**config.mk**
```make
export PLATFORM = ihp-sg13g2
export DESIGN_NAME = pipeline_readreg_skid
export DESIGN_NICKNAME = d
export VERILOG_FILES = /design/src/rtl/pipeline_readreg_skid.sv
export SDC_FILE = /design/constraint.sdc
export NUM_CORES = 1
export LEC_CHECK = 0
export BUFFER_PORTS_ARGS = -buffer_cell sg13g2_buf_2
export CAP_MARGIN = 20
export CORE_ASPECT_RATIO = 0.7
export CORE_MARGIN = 24
export CORE_UTILIZATION = 59
export DETAILED_ROUTE_END_ITERATION = 16
export PLACE_DENSITY = 0.9
export SLEW_MARGIN = 20
export SYNTH_ARGS = -nofsm -noshare
export SYNTH_HDL_FRONTEND = slang
export SYNTH_SLANG_ARGS = --single-unit
```
**constraint.sdc**
```tcl
create_clock -name clk -period 2.03 [get_ports clk]
set_input_delay 0.203 -clock clk [delete_from_list [all_inputs] [get_ports clk]]
set_output_delay 0.203 -clock clk [all_outputs]
set_load 0.02 [all_outputs]
```
**src/rtl/pipeline_readreg_skid.sv**
```systemverilog
// pipeline_readreg_skid: decode -> execute pipeline register with a
// valid/ready handshake and a two-deep skid (main + skid) so that
// backpressure never drops an instruction. A synchronous flush discards
// everything for branch redirect. When no entry is held, the control-type
// outputs read as zero.
// Optional build macro: PIPELINE_READREG_HAZARD_EN enables the load-use
// interlock (hazard_stall). When it is undefined, hazard_stall is tied low
// and no comparators are built.
module pipeline_readreg_skid #(
    parameter int CTRL_W        = 22,
    parameter int RNUM_W        = 3,
    parameter int IMM_W         = 16,
    parameter int TYPE_W        = 6,
    parameter int COND_W        = 3,
    parameter int LOAD_BIT      = 8,
    parameter int LINK_TYPE_BIT = 2,
    parameter int LINK_IMM_W    = 8
) (
    input  logic              clk,
    input  logic              rst,
    input  logic              flush,
    input  logic              in_valid,
    output logic              in_ready,
    input  logic [CTRL_W-1:0] control_in,
    input  logic [RNUM_W-1:0] num_Rm_in,
    input  logic [RNUM_W-1:0] num_Rn_in,
    input  logic [RNUM_W-1:0] num_Rd_in,
    input  logic [IMM_W-1:0]  imm_in,
    input  logic [2:0]        used_RmRnRd_in,
    input  logic [TYPE_W-1:0] inst_type_in,
    input  logic [IMM_W-1:0]  delayed_B_in,
    input  logic [COND_W-1:0] delayed_cond_in,
    output logic              out_valid,
    input  logic              out_ready,
    output logic [CTRL_W-1:0] control_out,
    output logic [RNUM_W-1:0] num_Rm_out,
    output logic [RNUM_W-1:0] num_Rn_out,
    output logic [RNUM_W-1:0] num_Rd_out,
    output logic [IMM_W-1:0]  imm_out,
    output logic [2:0]        used_RmRnRd_out,
    output logic [TYPE_W-1:0] inst_type_out,
    output logic [IMM_W-1:0]  delayed_B_out,
    output logic [COND_W-1:0] delayed_cond_out,
    output logic              loads,
    output logic              hazard_stall
);

    localparam int PAY_W = CTRL_W + 3 * RNUM_W + IMM_W + 3 + TYPE_W + IMM_W + COND_W;

    typedef enum logic [1:0] {
        ST_EMPTY = 2'd0,
        ST_ONE   = 2'd1,
        ST_FULL  = 2'd2
    } state_t;

    state_t            state_r;
    state_t            state_nxt_s;
    logic [PAY_W-1:0]  main_r;
    logic [PAY_W-1:0]  skid_r;
    logic [PAY_W-1:0]  in_pay_s;
    logic              in_fire_s;
    logic              out_fire_s;
    logic              main_from_in_s;
    logic              main_from_skid_s;
    logic              skid_from_in_s;

    // Head-entry fields unpacked from the main register
    logic [CTRL_W-1:0] h_ctrl_s;
    logic [RNUM_W-1:0] h_rm_s;
    logic [RNUM_W-1:0] h_rn_s;
    logic [RNUM_W-1:0] h_rd_s;
    logic [IMM_W-1:0]  h_imm_s;
    logic [2:0]        h_used_s;
    logic [TYPE_W-1:0] h_type_s;
    logic [IMM_W-1:0]  h_db_s;
    logic [COND_W-1:0] h_cond_s;

    assign in_pay_s = {control_in, num_Rm_in, num_Rn_in, num_Rd_in, imm_in,
                       used_RmRnRd_in, inst_type_in, delayed_B_in, delayed_cond_in};

    assign {h_ctrl_s, h_rm_s, h_rn_s, h_rd_s, h_imm_s,
            h_used_s, h_type_s, h_db_s, h_cond_s} = main_r;

    // Handshake qualifiers; in_ready depends only on state, flush and the
    // interlock, never on out_ready
    assign out_valid  = (state_r != ST_EMPTY);
    assign in_ready   = (state_r != ST_FULL) & ~flush & ~hazard_stall;
    assign in_fire_s  = in_valid & in_ready;
    assign out_fire_s = out_valid & out_ready;

`ifdef PIPELINE_READREG_HAZARD_EN
    // Load-use interlock against the head entry only
    assign hazard_stall = in_valid & loads &
                          ((used_RmRnRd_in[0] & (num_Rm_in == h_rd_s)) |
                           (used_RmRnRd_in[1] & (num_Rn_in == h_rd_s)));
`else
    assign hazard_stall = 1'b0;
`endif

    // Next-state and storage-load selection for the main/skid pair
    always_comb begin
        state_nxt_s      = state_r;
        main_from_in_s   = 1'b0;
        main_from_skid_s = 1'b0;
        skid_from_in_s   = 1'b0;
        if (flush) begin
            state_nxt_s = ST_EMPTY;
        end else begin
            case (state_r)
                ST_EMPTY: begin
                    if (in_fire_s) begin
                        main_from_in_s = 1'b1;
                        state_nxt_s    = ST_ONE;
                    end else begin
                        state_nxt_s    = ST_EMPTY;
                    end
                end
                ST_ONE: begin
                    if (in_fire_s && out_fire_s) begin
                        main_from_in_s = 1'b1;
                        state_nxt_s    = ST_ONE;
                    end else if (in_fire_s) begin
                        skid_from_in_s = 1'b1;
                        state_nxt_s    = ST_FULL;
                    end else if (out_fire_s) begin
                        state_nxt_s    = ST_EMPTY;
                    end else begin
                        state_nxt_s    = ST_ONE;
                    end
                end
                ST_FULL: begin
                    // in_ready is low here, so the input is never captured
                    if (out_fire_s) begin
                        main_from_skid_s = 1'b1;
                        state_nxt_s      = ST_ONE;
                    end else begin
                        state_nxt_s      = ST_FULL;
                    end
                end
                default: begin
                    state_nxt_s = ST_EMPTY;
                end
            endcase
        end
    end

    // State register; reset outranks flush and any handshake
    always_ff @(posedge clk) begin
        if (rst) begin
            state_r <= ST_EMPTY;
        end else begin
            state_r <= state_nxt_s;
        end
    end

    // Payload registers; not reset because the state marks them invalid
    always_ff @(posedge clk) begin
        if (main_from_in_s) begin
            main_r <= in_pay_s;
        end else if (main_from_skid_s) begin
            main_r <= skid_r;
        end
        if (skid_from_in_s) begin
            skid_r <= in_pay_s;
        end
    end

    // Head outputs; control-type fields are gated to zero on a bubble
    always_comb begin
        control_out      = out_valid ? h_ctrl_s : {CTRL_W{1'b0}};
        used_RmRnRd_out  = out_valid ? h_used_s : 3'b000;
        inst_type_out    = out_valid ? h_type_s : {TYPE_W{1'b0}};
        delayed_cond_out = out_valid ? h_cond_s : {COND_W{1'b0}};
        num_Rm_out       = h_rm_s;
        num_Rn_out       = h_rn_s;
        num_Rd_out       = h_rd_s;
        delayed_B_out    = h_db_s;
        loads            = out_valid & h_ctrl_s[LOAD_BIT];
        // BL/BLX carry the low bits of the delayed target as their immediate
        if (inst_type_out[LINK_TYPE_BIT]) begin
            imm_out = {{(IMM_W-LINK_IMM_W){1'b0}}, h_db_s[LINK_IMM_W-1:0]};
        end else begin
            imm_out = h_imm_s;
        end
    end

endmodule

```
**ihp-sg13g2_excerpts/config.mk**
```make
# From ihp-sg13g2/config.mk (excerpt)
# The design's config.mk overrides what is set with ?=.
export DONT_USE_CELLS += \
sg13g2_lgcp_1 \
sg13g2_sighold \
sg13g2_slgcp_1 \
sg13g2_dfrbp_2
export IO_PLACER_V ?= Metal2
export IO_PLACER_H ?= Metal3
export CORE_MARGIN ?= 17.5
export PLACE_DENSITY ?= 0.65
export MIN_ROUTING_LAYER    ?= Metal2
export MAX_ROUTING_LAYER    ?= Metal5
```
**ihp-sg13g2_excerpts/tech.lef**
```lef
# From ihp-sg13g2/lef/sg13g2_tech.lef (excerpt)
LAYER Metal2
  TYPE ROUTING ;
  DIRECTION VERTICAL ;
  PITCH 0.48 ;
  WIDTH 0.20 ;
END Metal2
LAYER Metal3
  TYPE ROUTING ;
  DIRECTION HORIZONTAL ;
  PITCH 0.42 ;
  WIDTH 0.20 ;
END Metal3
LAYER Metal4
  TYPE ROUTING ;
  DIRECTION VERTICAL ;
  PITCH 0.48 ;
  WIDTH 0.20 ;
END Metal4
LAYER Metal5
  TYPE ROUTING ;
  DIRECTION HORIZONTAL ;
  PITCH 0.42 ;
  WIDTH 0.20 ;
END Metal5
# From ihp-sg13g2/lef/sg13g2_stdcell.lef (excerpt)
SITE CoreSite
  CLASS CORE ;
  SIZE 0.48 BY 3.78 ;
END CoreSite
```
**ihp-sg13g2_excerpts/setRC.tcl**
```tcl
# From ihp-sg13g2/setRC.tcl (excerpt)
# kohm/um and pF/um, for estimates until the routed wires are extracted.
set_layer_rc -layer Metal2 -resistance 2.53519E-03 -capacitance 1.69121E-04
set_layer_rc -layer Metal3 -resistance 1.54329E-03 -capacitance 1.82832E-04
set_layer_rc -layer Metal4 -resistance 6.31424E-04 -capacitance 1.66454E-04
set_layer_rc -layer Metal5 -resistance 6.84051E-04 -capacitance 8.57431E-05
set_wire_rc -signal -resistance 2.07259E-03 -capacitance 1.73072E-04
set_wire_rc -clock -resistance 2.48603E-03 -capacitance 1.44812E-04
```
**ihp-sg13g2_excerpts/cells.lib**
```liberty
/* Excerpt of the cell library that the flow read, with its values unchanged. Cells: for some kinds
   of gate, the type with the most instances after synthesis (run 1). Some cells of the worst setup
   path after layout (run 1) are included. Delay tables are given for some arcs of that path, cut to
   the rows and columns near its slews and loads. Everything else is left out. */
/* ihp-sg13g2/lib/sg13g2_stdcell_typ_1p20V_25C.lib */
library (sg13g2_stdcell_typ_1p20V_25C) {
  delay_model : table_lookup;
  capacitive_load_unit (1,pf);
  leakage_power_unit : "1pW";
  time_unit : "1ns";
  voltage_unit : "1V";
  nom_temperature : 25;
  nom_voltage : 1.2;
  operating_conditions (sg13g2_stdcell_typ_1p20V_25C) {
    process : 1;
    temperature : 25;
    voltage : 1.2;
  }
  lu_table_template (TIMING_DELAY_7x7ds1) {
    variable_1 : input_net_transition;
    variable_2 : total_output_net_capacitance;
  }
  cell (sg13g2_and2_1) {
    area : 9.072;
    cell_leakage_power : 137.61;
    pin (X) {
      direction : "output";
      function : "(A*B)";
      max_capacitance : 0.3;
      timing () {
        related_pin : "B";
        timing_sense : positive_unate;
        timing_type : combinational;
        cell_rise (TIMING_DELAY_7x7ds1) {
          index_1 ("0.0966, 0.174");
          index_2 ("0.001, 0.0234, 0.039");
          values ( \
            "0.101782, 0.171414, 0.21506", \
            "0.12286, 0.19369, 0.237393" \
          );
        }
      }
    }
    pin (A) {
      direction : "input";
      capacitance : 0.00254256;
    }
    pin (B) {
      direction : "input";
      capacitance : 0.00253612;
    }
  }
  cell (sg13g2_buf_1) {
    area : 7.2576;
    pin (X) {
      direction : "output";
      function : "A";
      max_capacitance : 0.3;
      timing () {
        related_pin : "A";
        timing_sense : positive_unate;
        timing_type : combinational;
        cell_rise (TIMING_DELAY_7x7ds1) {
          index_1 ("0.0186, 0.0966, 0.174");
          index_2 ("0.0234, 0.039, 0.0648");
          values ( \
            "0.115315, 0.158891, 0.230819", \
            "0.149228, 0.192875, 0.26469", \
            "0.170779, 0.214343, 0.286279" \
          );
        }
      }
    }
    pin (A) {
      direction : "input";
      capacitance : 0.00226339;
    }
  }
  cell (sg13g2_buf_2) {
    area : 9.072;
    pin (X) {
      direction : "output";
      function : "A";
      max_capacitance : 0.6;
      timing () {
        related_pin : "A";
        timing_sense : positive_unate;
        timing_type : combinational;
        cell_rise (TIMING_DELAY_7x7ds1) {
          index_1 ("0.0186, 0.0966, 0.174");
          index_2 ("0.001, 0.0468");
          values ( \
            "0.0560683, 0.126202", \
            "0.0935084, 0.164723", \
            "0.117733, 0.190429" \
          );
        }
      }
    }
    pin (A) {
      direction : "input";
      capacitance : 0.00261926;
    }
  }
  cell (sg13g2_dfrbpq_1) {
    area : 48.9888;
    cell_leakage_power : 510.516;
    pin (Q) {
      direction : "output";
      function : "IQ";
      max_capacitance : 0.3;
      timing () {
        related_pin : "CLK";
        timing_sense : non_unate;
        timing_type : rising_edge;
        cell_rise (TIMING_DELAY_7x7ds1) {
          index_1 ("0.0186, 0.0966");
          index_2 ("0.0234, 0.039");
          values ( \
            "0.221556, 0.264872", \
            "0.259702, 0.303134" \
          );
        }
      }
    }
    pin (CLK) {
      direction : "input";
      capacitance : 0.00276968;
    }
    pin (D) {
      direction : "input";
      capacitance : 0.00141962;
    }
    pin (RESET_B) {
      direction : "input";
      capacitance : 0.00508666;
    }
    ff (IQ,IQN) {
      clear : "RESET_B'";
      clocked_on : "CLK";
      next_state : "D";
    }
  }
  cell (sg13g2_mux2_1) {
    area : 18.144;
    cell_leakage_power : 246.339;
    pin (X) {
      direction : "output";
      function : "(!S*A0)+(S*A1)";
      max_capacitance : 0.3;
    }
    pin (A0) {
      direction : "input";
      capacitance : 0.00278055;
    }
    pin (A1) {
      direction : "input";
      capacitance : 0.00288461;
    }
    pin (S) {
      direction : "input";
      capacitance : 0.00505031;
    }
  }
  cell (sg13g2_or2_2) {
    area : 10.8864;
    pin (X) {
      direction : "output";
      function : "(A+B)";
      max_capacitance : 0.6;
      timing () {
        related_pin : "A";
        timing_sense : positive_unate;
        timing_type : combinational;
        cell_rise (TIMING_DELAY_7x7ds1) {
          index_1 ("0.0966, 0.174");
          index_2 ("0.001, 0.0468");
          values ( \
            "0.108122, 0.1805", \
            "0.136502, 0.211023" \
          );
        }
      }
    }
    pin (A) {
      direction : "input";
      capacitance : 0.00245609;
    }
    pin (B) {
      direction : "input";
      capacitance : 0.00228363;
    }
  }
}
```
Use of the excerpt's cells after synthesis (run 1)
Instances and area: mux2_1 (number 234, area of all instances 4245.7 um2); dfrbpq_1 (number 152, area of all instances 7446.3 um2); and2_1 (number 42, area of all instances 381.0 um2); buf_1 (number 30, area of all instances 217.7 um2); buf_2 (number 8, area of all instances 72.6 um2); types not in the excerpt (16) (number 41, area of all instances 698.5 um2); all cells (number 507, area of all instances 13061.9 um2).

Worst setup path after layout (run 1), arc by arc
Loads are pin plus wire capacitance. Wire resistance can move a delay away from a plain table lookup.

Path kind: flip-flop to output port. Launch clock arrival: 0.3603 ns.

Arc by arc: dfrbpq_1 (timing arc CLK to Q, edge in and out rise to rise, wire delay to the input 0.0000 ns, input transition 0.0241 ns, fanout 6, load 0.0252 pF, cell delay 0.2291 ns, arrival at the output 0.5894 ns); or2_2 (timing arc A to X, edge in and out rise to rise, wire delay to the input 0.0004 ns, input transition 0.1082 ns, fanout 8, load 0.0353 pF, cell delay 0.1666 ns, arrival at the output 0.7564 ns); buf_2 (timing arc A to X, edge in and out rise to rise, wire delay to the input 0.0002 ns, input transition 0.0832 ns, fanout 8, load 0.0359 pF, cell delay 0.1408 ns, arrival at the output 0.8974 ns); buf_1 (timing arc A to X, edge in and out rise to rise, wire delay to the input 0.0004 ns, input transition 0.0829 ns, fanout 8, load 0.0331 pF, cell delay 0.1699 ns, arrival at the output 1.0677 ns); buf_2 (timing arc A to X, edge in and out rise to rise, wire delay to the input 0.0010 ns, input transition 0.1407 ns, fanout 8, load 0.0298 pF, cell delay 0.1524 ns, arrival at the output 1.2210 ns); buf_1 (timing arc A to X, edge in and out rise to rise, wire delay to the input 0.0005 ns, input transition 0.0725 ns, fanout 8, load 0.0302 pF, cell delay 0.1575 ns, arrival at the output 1.3791 ns); and2_1 (timing arc B to X, edge in and out rise to rise, wire delay to the input 0.0004 ns, input transition 0.1290 ns, fanout 1, load 0.0050 pF, cell delay 0.1230 ns, arrival at the output 1.5024 ns); buf_2 (timing arc A to X, edge in and out rise to rise, wire delay to the input 0.0001 ns, input transition 0.0354 ns, fanout 1, load 0.0249 pF, cell delay 0.1006 ns, arrival at the output 1.6031 ns).

Arrival time: 1.6035 ns. Data required time: 1.8270 ns. Path slack: 0.2235 ns.

==> metrics.txt, run 1 <==
Power Dens Cells around 610 nW/µm²; worst reg2reg endpoint main_r[36]; final setup fails 0; placed instance area around 15000 µm²; hold path startpoint num_Rn_in[0]; hold endpoint skid_r[47]; Hold Crit Class in2reg; HPWL after DPL a little under 20000 µm; Post-Syn Area around 13000 µm²; Final Max Slew Viols 0; post-route setup TNS 0 ns; via/cell ratio between 5 and 6; WL final roughly 25000 µm; Yosys cell types 21; crit path DAT between 1.5 and 2 ns; CP startpoint kind flip-flop; Slew headroom 84.3%; Final Hold Viols 0; Leak Pwr between 0.4 and 0.5 µW; clock latency on the worst-skew pair 0.37 ns; vias in the first global route approximately 5.1k; Routability Congestion between 0.5 and 0.6; Die Span X roughly 230 µm; hold path cells 2; row count 32; commonest non-fill, non-tap cells in the layout 234 x mux2_1, 168 x buf_2, 152 x dfrbpq_1, 152 x tiehi, 42 x and2_1; via count between 4k and 5k; antenna violations before repair 0; unrepaired setup endpoints after global routing no; post-route minimum period 1.81 ns; Worst-path clk slew 0.03 ns; H-tree levels 5; Reg2Reg Setup Slack around 0.50 ns; drt wl/cell just under 30 µm; layout net count around 940; worst slew pin tran just under 0.4 ns; Worst R2R Path Depth 6; fin area approximately 17000 µm²; I/O pins 159; drc violations 0; PortBufs about 160; area grow syn2layout 28.3%; Initial Utilization roughly three fifths; outcome finished, violations left; global-route wire length before repair around 38000 µm; most common cell after layout, fill and taps aside mux2_1; core area around 21000 µm²; sequential area share after synthesis 57.0%; Fillers 810; Die ar. around 39000 µm²; largest net degree at the start of global routing 17; ys flop type dfrbpq_1; fraction of layout cells with a size suffix above 1 a little over a quarter; critical path class reg2out; most frequent CP cell buf_2; gr usage total 8.69%; CP required around 1.8 ns; max cap viols 0; synthesized area per cell around 26 µm²; critical path cell sequence or2_2 -> buf_2 -> buf_1 -> buf_2 -> buf_1 -> and2_1 -> buf_2; clock root buffer buf_8; n_diodes 0; crit path max fanout 8; Worst path max stage delay around 0.23 ns; Yosys warnings 1; violated checks fanout limit; Max VDD drop 0.00792 V; Synth Register Bits roughly 150; 1st-pass router iterations 4; Iter 0 DRT Violations roughly 190; Clock Skew about 0.006 ns; antenna viol nets, final 0; tap cell count 0; CP endpoint kind output pin; Worst R2R Start state_r[1]; Die Y-Extent 172 µm; total CTS buffers 49; max-fanout violation count 1; CP max-delay cell dfrbpq_1; fin crit share between 80% and 90%; Post-Synthesis Cells a little over 500; CTS tree built; GR Overflow Total 0; Longest Clk Path Bufs 3; maximum clock rate 554 MHz; clock sinks 152
## registers in the layout, summed over array words and instances, names as in the netlist
signal / count
skid_r: 75
main_r: 75
state_r: 2
## final cells by class
type                    count  area, µm²  share of cell area, %
multi-input cells         293       4800                   28.6
inverters                   2       10.9                 0.0649
clock inverters             8       43.5                  0.260
repair buffers            205       1850                   11.0
clock buffers              49       1500                   8.97
tie cells                 153       1110                   6.62
flip-flops and latches    152       7450                   44.4
## synthesized netlist by cell type (2+ instances only)
cell	count	area, µm²
and2_1	42	381
buf_1	30	218
buf_16	6	272
buf_2	8	72.6
buf_4	11	160
buf_8	3	70.8
dfrbpq_1	152	7450
inv_1	2	10.9
mux2_1	234	4250
nand2b_1	2	18.1
nor2_1	2	14.5
nor2b_1	3	27.2
nor3_2	2	32.7
o21ai_1	2	18.1
or2_1	2	18.1
## per-stage QoR
stage	hold slack [ns]	worst slack (ns)	total power (µW)	util, %	cells
after floorplan	0.262	0.901	6400	-	658
after global placement	0.307	0.516	6760	70.7	803
after detailed placement	0.309	0.431	6850	70.7	803
after CTS	0.0169	0.0334	10200	78.0	862
after global routing	0.00720	0.0491	10600	78.0	862
final	0.0389	0.223	10200	78.0	862
## metal layers
metal   wire length (µm)  GRT usage [%]  vias up
Metal5                 3              0        -
Metal4               158              0        2
Metal3             10600           13.2       31
Metal2             14200           22.8     2051
Metal1                 -              -     2419
## logic make-up (layout without fill, tap and decap cells)
family | Yosys count | after routing | synth area share, %
multiplexers | 234 | 234 | 32.5
AND/OR/NAND/NOR | 55 | 55 | 3.90
AO/OA/AOI/OAI | 4 | 4 | 0.319
flip-flops | 152 | 152 | 57.0
buffers and inverters | 60 | 264 | 6.15
other | 2 | 153 | 0.111
## what timing repair did
| item | 4_1_cts | 5_1_grt |
|---|---|---|
| resized for setup | 0 | 3 |
| hold endpoints to repair | 1 | 0 |
| setup buffers | 0 | 0 |
| endpoints found under the setup margin | 0 | 8 |
| hold buffers | 2 | 0 |
## critical path, delay by kind of cell (launching register included)
family / cells / cell delay [ns]
buffers and inverters: 5 / 0.72
flip-flops: 1 / 0.23
AND/OR/NAND/NOR: 2 / 0.29
## report_power, final
group / total [µW] / switching, µW / internal, µW
registers: 5410 / 292 / 5120
clock network: 3370 / 1020 / 2340
logic: 1420 / 603 / 819
## worst max path at each step
stage | start | endpoint | slack [ns] | depth (start not counted)
floorplan | state_r[0] | main_r[0] | 0.90 | 7
global placement | in_valid | main_r[10] | 0.52 | 7
detailed placement | state_r[0] | inst_type_out[4] | 0.43 | 7
CTS | state_r[0] | delayed_cond_out[1] | 0.03 | 7
global route | state_r[0] | delayed_cond_out[1] | 0.05 | 7
finish | state_r[0] | delayed_cond_out[1] | 0.22 | 7
No activity file was read; power rests on OpenSTA's default activity.
==> inputs of run 2 (changes only) <==
- ABC_AREA: unset -> 1
- CORE_UTILIZATION: 59 -> 60
- PLACE_DENSITY: 0.9 -> 0.91
==> run 2 against run 1 <==
- the run still ends with fanout limit unresolved
- routed wire length is 12% higher
- synthesized area rose by 3.8%
- non-clock buffer count up 20
- final area is 3.9% higher
- register-to-register slack got worse by 0.09 ns
- global-route usage increased by 0.88 points
- critical path type unchanged
- sequential share of layout area down 1.7 points
==> metrics.txt, run 2 <==
biggest registers after layout main_r (75), skid_r (75), state_r (2); largest net degree at the start of global routing 17; Power Dens Cells ~530 nW/µm²; Worst-path clk slew roughly 0.020 ns; 1st-pass router iterations 5; Yosys cell types 18; crit path DAT 1.56 ns; CP startpoint kind flip-flop; outcome finished, violations left; Post-Syn Area about 14000 µm²; PortBufs between 150 and 200; I/O pins roughly 160; Clock Skew about 0.0052 ns; crit path max fanout 8; via count slightly above 6k; maximum clock rate approximately 570 MHz; Hold Crit Class in2reg; via/cell ratio 5.13; Iter 0 DRT Violations ~350; n_diodes 0; final setup fails 0; ys flop type dfrbpq_1; total CTS buffers roughly 50; WL final 28000 µm; layout net count between 1k and 1.5k; CP required 1.83 ns; area grow syn2layout 28.4%; top cells by area, synth dfrbpq_1 55%, nand2_1 25%, mux2_1 11%; Initial Utilization between 60% and 70%; Die Span X between 200 and 250 µm; violated checks fanout limit; vias in the first global route approximately 6.4k; max-fanout violation count 1; tap cell count 0; critical path class reg2out; most common cell after layout, fill and taps aside nand2_1; Yosys warnings 1; post-route minimum period around 1.8 ns; top cell type's share of synthesized area between 50% and 60%; row count 32; unrepaired setup endpoints after global routing no; synth cell count leaders 458 x nand2_1, 152 x dfrbpq_1, 83 x mux2_1; HPWL after DPL roughly 21000 µm; drt wl/cell between 20 and 25 µm; clock root buffer buf_8; CP endpoint kind output pin; hold_buf cts 0; synthesized area per cell ~16 µm²; CTS tree built; fin area ~17000 µm²; sequential area share after synthesis a little over half; Final Hold Viols 0; max cap viols 0; Power Total just over 9000 µW; Routability Congestion around 0.53; area leader, netlist dfrbpq_1; post-route setup TNS 0 ns; commonest non-fill, non-tap cells in the layout 458 x nand2_1, 159 x buf_2, 152 x dfrbpq_1, 152 x tiehi, 83 x mux2_1; gr usage total a little under a tenth; Leak Pwr between 0.3 and 0.4 µW; Longest Clk Path Bufs 3; Slew headroom about nine tenths; Post-Synthesis Cells 832; antenna viol nets, final 0; placed instance area 15900 µm²; most frequent cell after synthesis nand2_1; global-route wire length before repair 44000 µm; post_cts resized 0; H-tree levels 5; fraction of layout cells with a size suffix above 1 roughly 18%; core area approximately 22000 µm²; GR Overflow Total 0; Fillers between 800 and 900; Final Max Slew Viols 0; drc violations 0; fin crit share around 87%; Max VDD drop about 0.0085 V; antenna violations before repair 0; clock sinks ~150; worst slew pin tran between 0.2 and 0.25 ns; Synth Register Bits approximately 150; Die Y-Extent ~170 µm; Die ar. ~40000 µm²; clock latency on the worst-skew pair 0.37 ns; Post-CTS Setup Inserts 0
-- run 2: changes by cell type in the layout (fill, tap and decap cells not counted), sizes merged, moves of 2 or more --
cell,change
inv,+5
nand2,+457
nand2b,-2
nor2b,+40
and2,-42
mux2,-151
dlygate4sd3,-2
buf,+22
nor2,+4
or2,-2
-- run 2: layout make-up --
class	count	area (µm²)	share of cell area (%)
Clock inverter	8	43.5	0.250
Tie cell	153	1110	6.38
Sequential cell	152	7450	42.8
Timing Repair Buffer	225	1930	11.1
Inverter	7	38.1	0.219
Clock buffer	49	1500	8.64
Multi-Input combinational cell	597	5340	30.7
-- run 2: through the flow --
stage	std cells	setup slack, ns	utilization (%)	hold slack, ns
finish	1191	0.268	80.2	0.0374
global route	1191	0.0560	80.2	0.00644
CTS	1191	0.214	80.2	0.0173
detailed placement	1134	0.462	73.1	0.281
global placement	1134	0.543	73.1	0.279
floorplan	983	0.831	-	0.268
-- run 2: kinds of logic after synthesis --
kind of cell,Yosys count,synth area share (%)
flip-flops,152,54.9
AND/OR/NAND/NOR,510,28.0
other,2,0.107
AO/OA/AOI/OAI,4,0.268
multiplexers,83,11.1
buffers and inverters,81,5.61
-- run 2: where the power goes --
part           total (µW)  internal (µW)  switching, µW
Combinational         894            439            455
Clock                3360           2340           1020
Sequential           4890           4710            173
-- run 2: path summary, 6_finish.rpt --
kind / startpoint / to / slack (ns) / depth (start not counted)
max: state_r[1] / control_out[20] / 0.27 / 7
min: delayed_B_in[1] / skid_r[4] / 0.04 / 2
max reg2reg: state_r[0] / main_r[38] / 0.41 / 11
min reg2reg: main_r[52] / main_r[52] / 0.29 / 2
-- run 2: critical path, stage by stage, from the launching register on --
cell	delay, ns
dfrbpq_1	0.20
nor2_1	0.11
buf_1	0.16
buf_1	0.19
buf_1	0.19
buf_1	0.18
nor2b_1	0.06
buf_2	0.10
-- run 2: routing by layer --
| metal | global-route usage (%) | vias to the layer above | wire length, µm | share of wire [%] |
|---|---|---|---|---|
| Metal1 | - | 3239 | - | - |
| Metal3 | 14.2 | 158 | 11400 | 41 |
| Metal4 | 0.0875 | 0 | 1090 | 3.9 |
| Metal5 | 0 | - | 0 | 0 |
| Metal2 | 25.1 | 2713 | 15600 | 56 |
==> inputs of run 3 (changes only) <==
- BUFFER_PORTS_ARGS: -buffer_cell sg13g2_buf_2 -> unset
- DONT_BUFFER_PORTS: unset -> 1
- PLACE_DENSITY: 0.91 -> 0.82
- SETUP_SLACK_MARGIN: unset -> 0.15
==> run 3 against run 2 <==
- the run still ends with fanout limit unresolved
- global-route usage grew 0.67 points
- first-iteration DRC count is 0.57% higher
- non-clock buffer count fell by 77
- clock skew barely moved
- setup slack gained 0.048 ns
- clock-buffer cell count did not move
- register-to-register slack worse by 0.07 ns
- combinational power shrank 12%
- total power shrank 0.20%
- routed wire length grew 7.3%
- die area stayed put
==> metrics.txt, run 3 (synthesized netlist as in run 2, its figures left out) <==
outcome finished, violations left; violated checks fanout limit; post-route minimum period around 1.7 ns; max-fanout violation count 1; final setup fails 0; CP required ~1.8 ns; Final Non-Filler Cells approximately 1.1k; Worst path max stage delay around 0.21 ns; GRT Metal3 Usage between 10% and 20%; via/cell ratio 5.43; area grow syn2layout 27.6%; Longest Clk Path Bufs 3; Crit. Startpoint state_r[0]; antenna viol nets, final 0; dpl ws between 0.3 and 0.4 ns; hold path startpoint out_ready; dpl cells 980; I/O pins 159; grt Metal4 use 0.350%; maximum clock rate approximately 580 MHz; Clock Skew 0.00568 ns; 1st-pass router iterations 4; Routability Congestion roughly 0.53; PortBufs 0; n_diodes 0; Initial Utilization between 60% and 70%; hold endpoint state_r[0]; crit path setup slack, layout approximately 0.32 ns; hold path cells 3; tap cell count 0; crit path DAT 1.51 ns; HPWL after DPL a little over 20000 µm; Worst-path clk slew approximately 0.030 ns; Metal2 GRT Util between 20% and 30%; Leak Pwr roughly 0.42 µW; commonest non-fill, non-tap cells in the layout 458 x nand2_1, 152 x dfrbpq_1, 152 x tiehi; Layout Utilization around 80%; max cap viols 0; clock latency on the worst-skew pair about 0.37 ns; Metal2 WL between 15000 and 20000 µm; layout net count 1188; worst slew pin tran approximately 0.37 ns; Final Hold Viols 0; GR Overflow Total 0; H-tree levels 5; WL final between 30000 and 40000 µm; Worst R2R Start state_r[0]; clock sinks between 150 and 200; drc violations 0; via count approximately 6k; placed instance area ~14000 µm²; CP endpoint kind output pin; core area 21700 µm²; Hold Crit Class in2reg; Reg2Reg Setup Slack ~0.34 ns; Die ar. ~40000 µm²; critical path cell sequence nor2_1 -> buf_2 -> buf_2 -> buf_1 -> buf_2 -> nor2b_1; Worst R2R Path Depth 12; Final Max Slew Viols 0; drt wl/cell around 27 µm; fin crit share approximately 84%; largest net degree at the start of global routing 17; CTS tree built; CP startpoint kind flip-flop; Most Used Layer, Global Route Metal2; Slew headroom 85.1%; fin area 17300 µm²; crit path max fanout 8; worst reg2reg endpoint main_r[14]; critical path class reg2out; antenna violations before repair 0; DR WL Metal3 roughly 12000 µm; most frequent CP cell buf_2; Fillers between 800 and 900; most common cell after layout, fill and taps aside nand2_1; Die Y-Extent 174 µm; clock root buffer buf_8; Iter 0 DRT Violations between 300 and 400; gr usage total 10.2%; row count 32; global-route wire length before repair approximately 46000 µm; Metal4 wire len between 1000 and 1500 µm; post-route setup TNS 0 ns; biggest registers after layout main_r (75), skid_r (75), state_r (2); Power Dens Cells ~530 nW/µm²; vias in the first global route around 6.2k; Max VDD drop 0.00603 V; Die Span X about 230 µm; unrepaired setup endpoints after global routing no; total CTS buffers 49; CP max-delay cell dfrbpq_1; fraction of layout cells with a size suffix above 1 5.92%
-- run 3: timing repair --
item                                    4_1_cts  5_1_grt
hold endpoints to repair                     82        0
gates resized for setup                       0        5
hold buffers                                 77        0
setup buffers                                 0        0
endpoints found under the setup margin        0       18
-- run 3: per-stage QoR --
stage / hold WS, ns / total power (µW)
final: 0.0200 / 9120
after global routing: 0.00129 / 9410
after CTS: 0.000141 / 9100
after detailed placement: 0.281 / 5630
after global placement: 0.280 / 5600
after floorplan: 0.268 / 5490
-- run 3: area by class of cell --
| class | instances | area (µm²) | share of cell area (%) |
|---|---|---|---|
| Clock inverter | 8 | 43.5 | 0.252 |
| Sequential cell | 152 | 7450 | 43.0 |
| Clock buffer | 49 | 1500 | 8.69 |
| Timing Repair Buffer | 148 | 1820 | 10.5 |
| Tie cell | 153 | 1110 | 6.42 |
| Inverter | 7 | 38.1 | 0.220 |
| Multi-Input combinational cell | 597 | 5350 | 30.9 |
-- run 3: worst max-delay path by stage --
stage	end	slack, ns	depth (start not counted)
floorplan	imm_out[7]	0.83	6
global route	used_RmRnRd_out[1]	0.16	6
global placement	main_r[18]	0.55	10
finish	used_RmRnRd_out[1]	0.32	6
CTS	used_RmRnRd_out[2]	0.15	6
detailed placement	main_r[5]	0.39	12
-- run 3: layer usage --
metal / vias to the layer above / share of wire (%)
Metal4: 2 / 4.6
Metal2: 2756 / 54
Metal1: 3089 / -
Metal5: - / 0.057
Metal3: 204 / 41
-- run 3: worst max-delay path, delay by kind of cell (launching register included) --
kind                   cells  cell delay [ns]
buffers and inverters      4             0.66
and+or+nand+nor            2             0.27
DFF                        1             0.21
-- run 3: report_power, final --
| group | internal (µW) | total (µW) | switching, µW |
|---|---|---|---|
| Clock | 2350 | 3380 | 1040 |
| Sequential | 4710 | 4950 | 240 |
| Combinational | 406 | 786 | 379 |
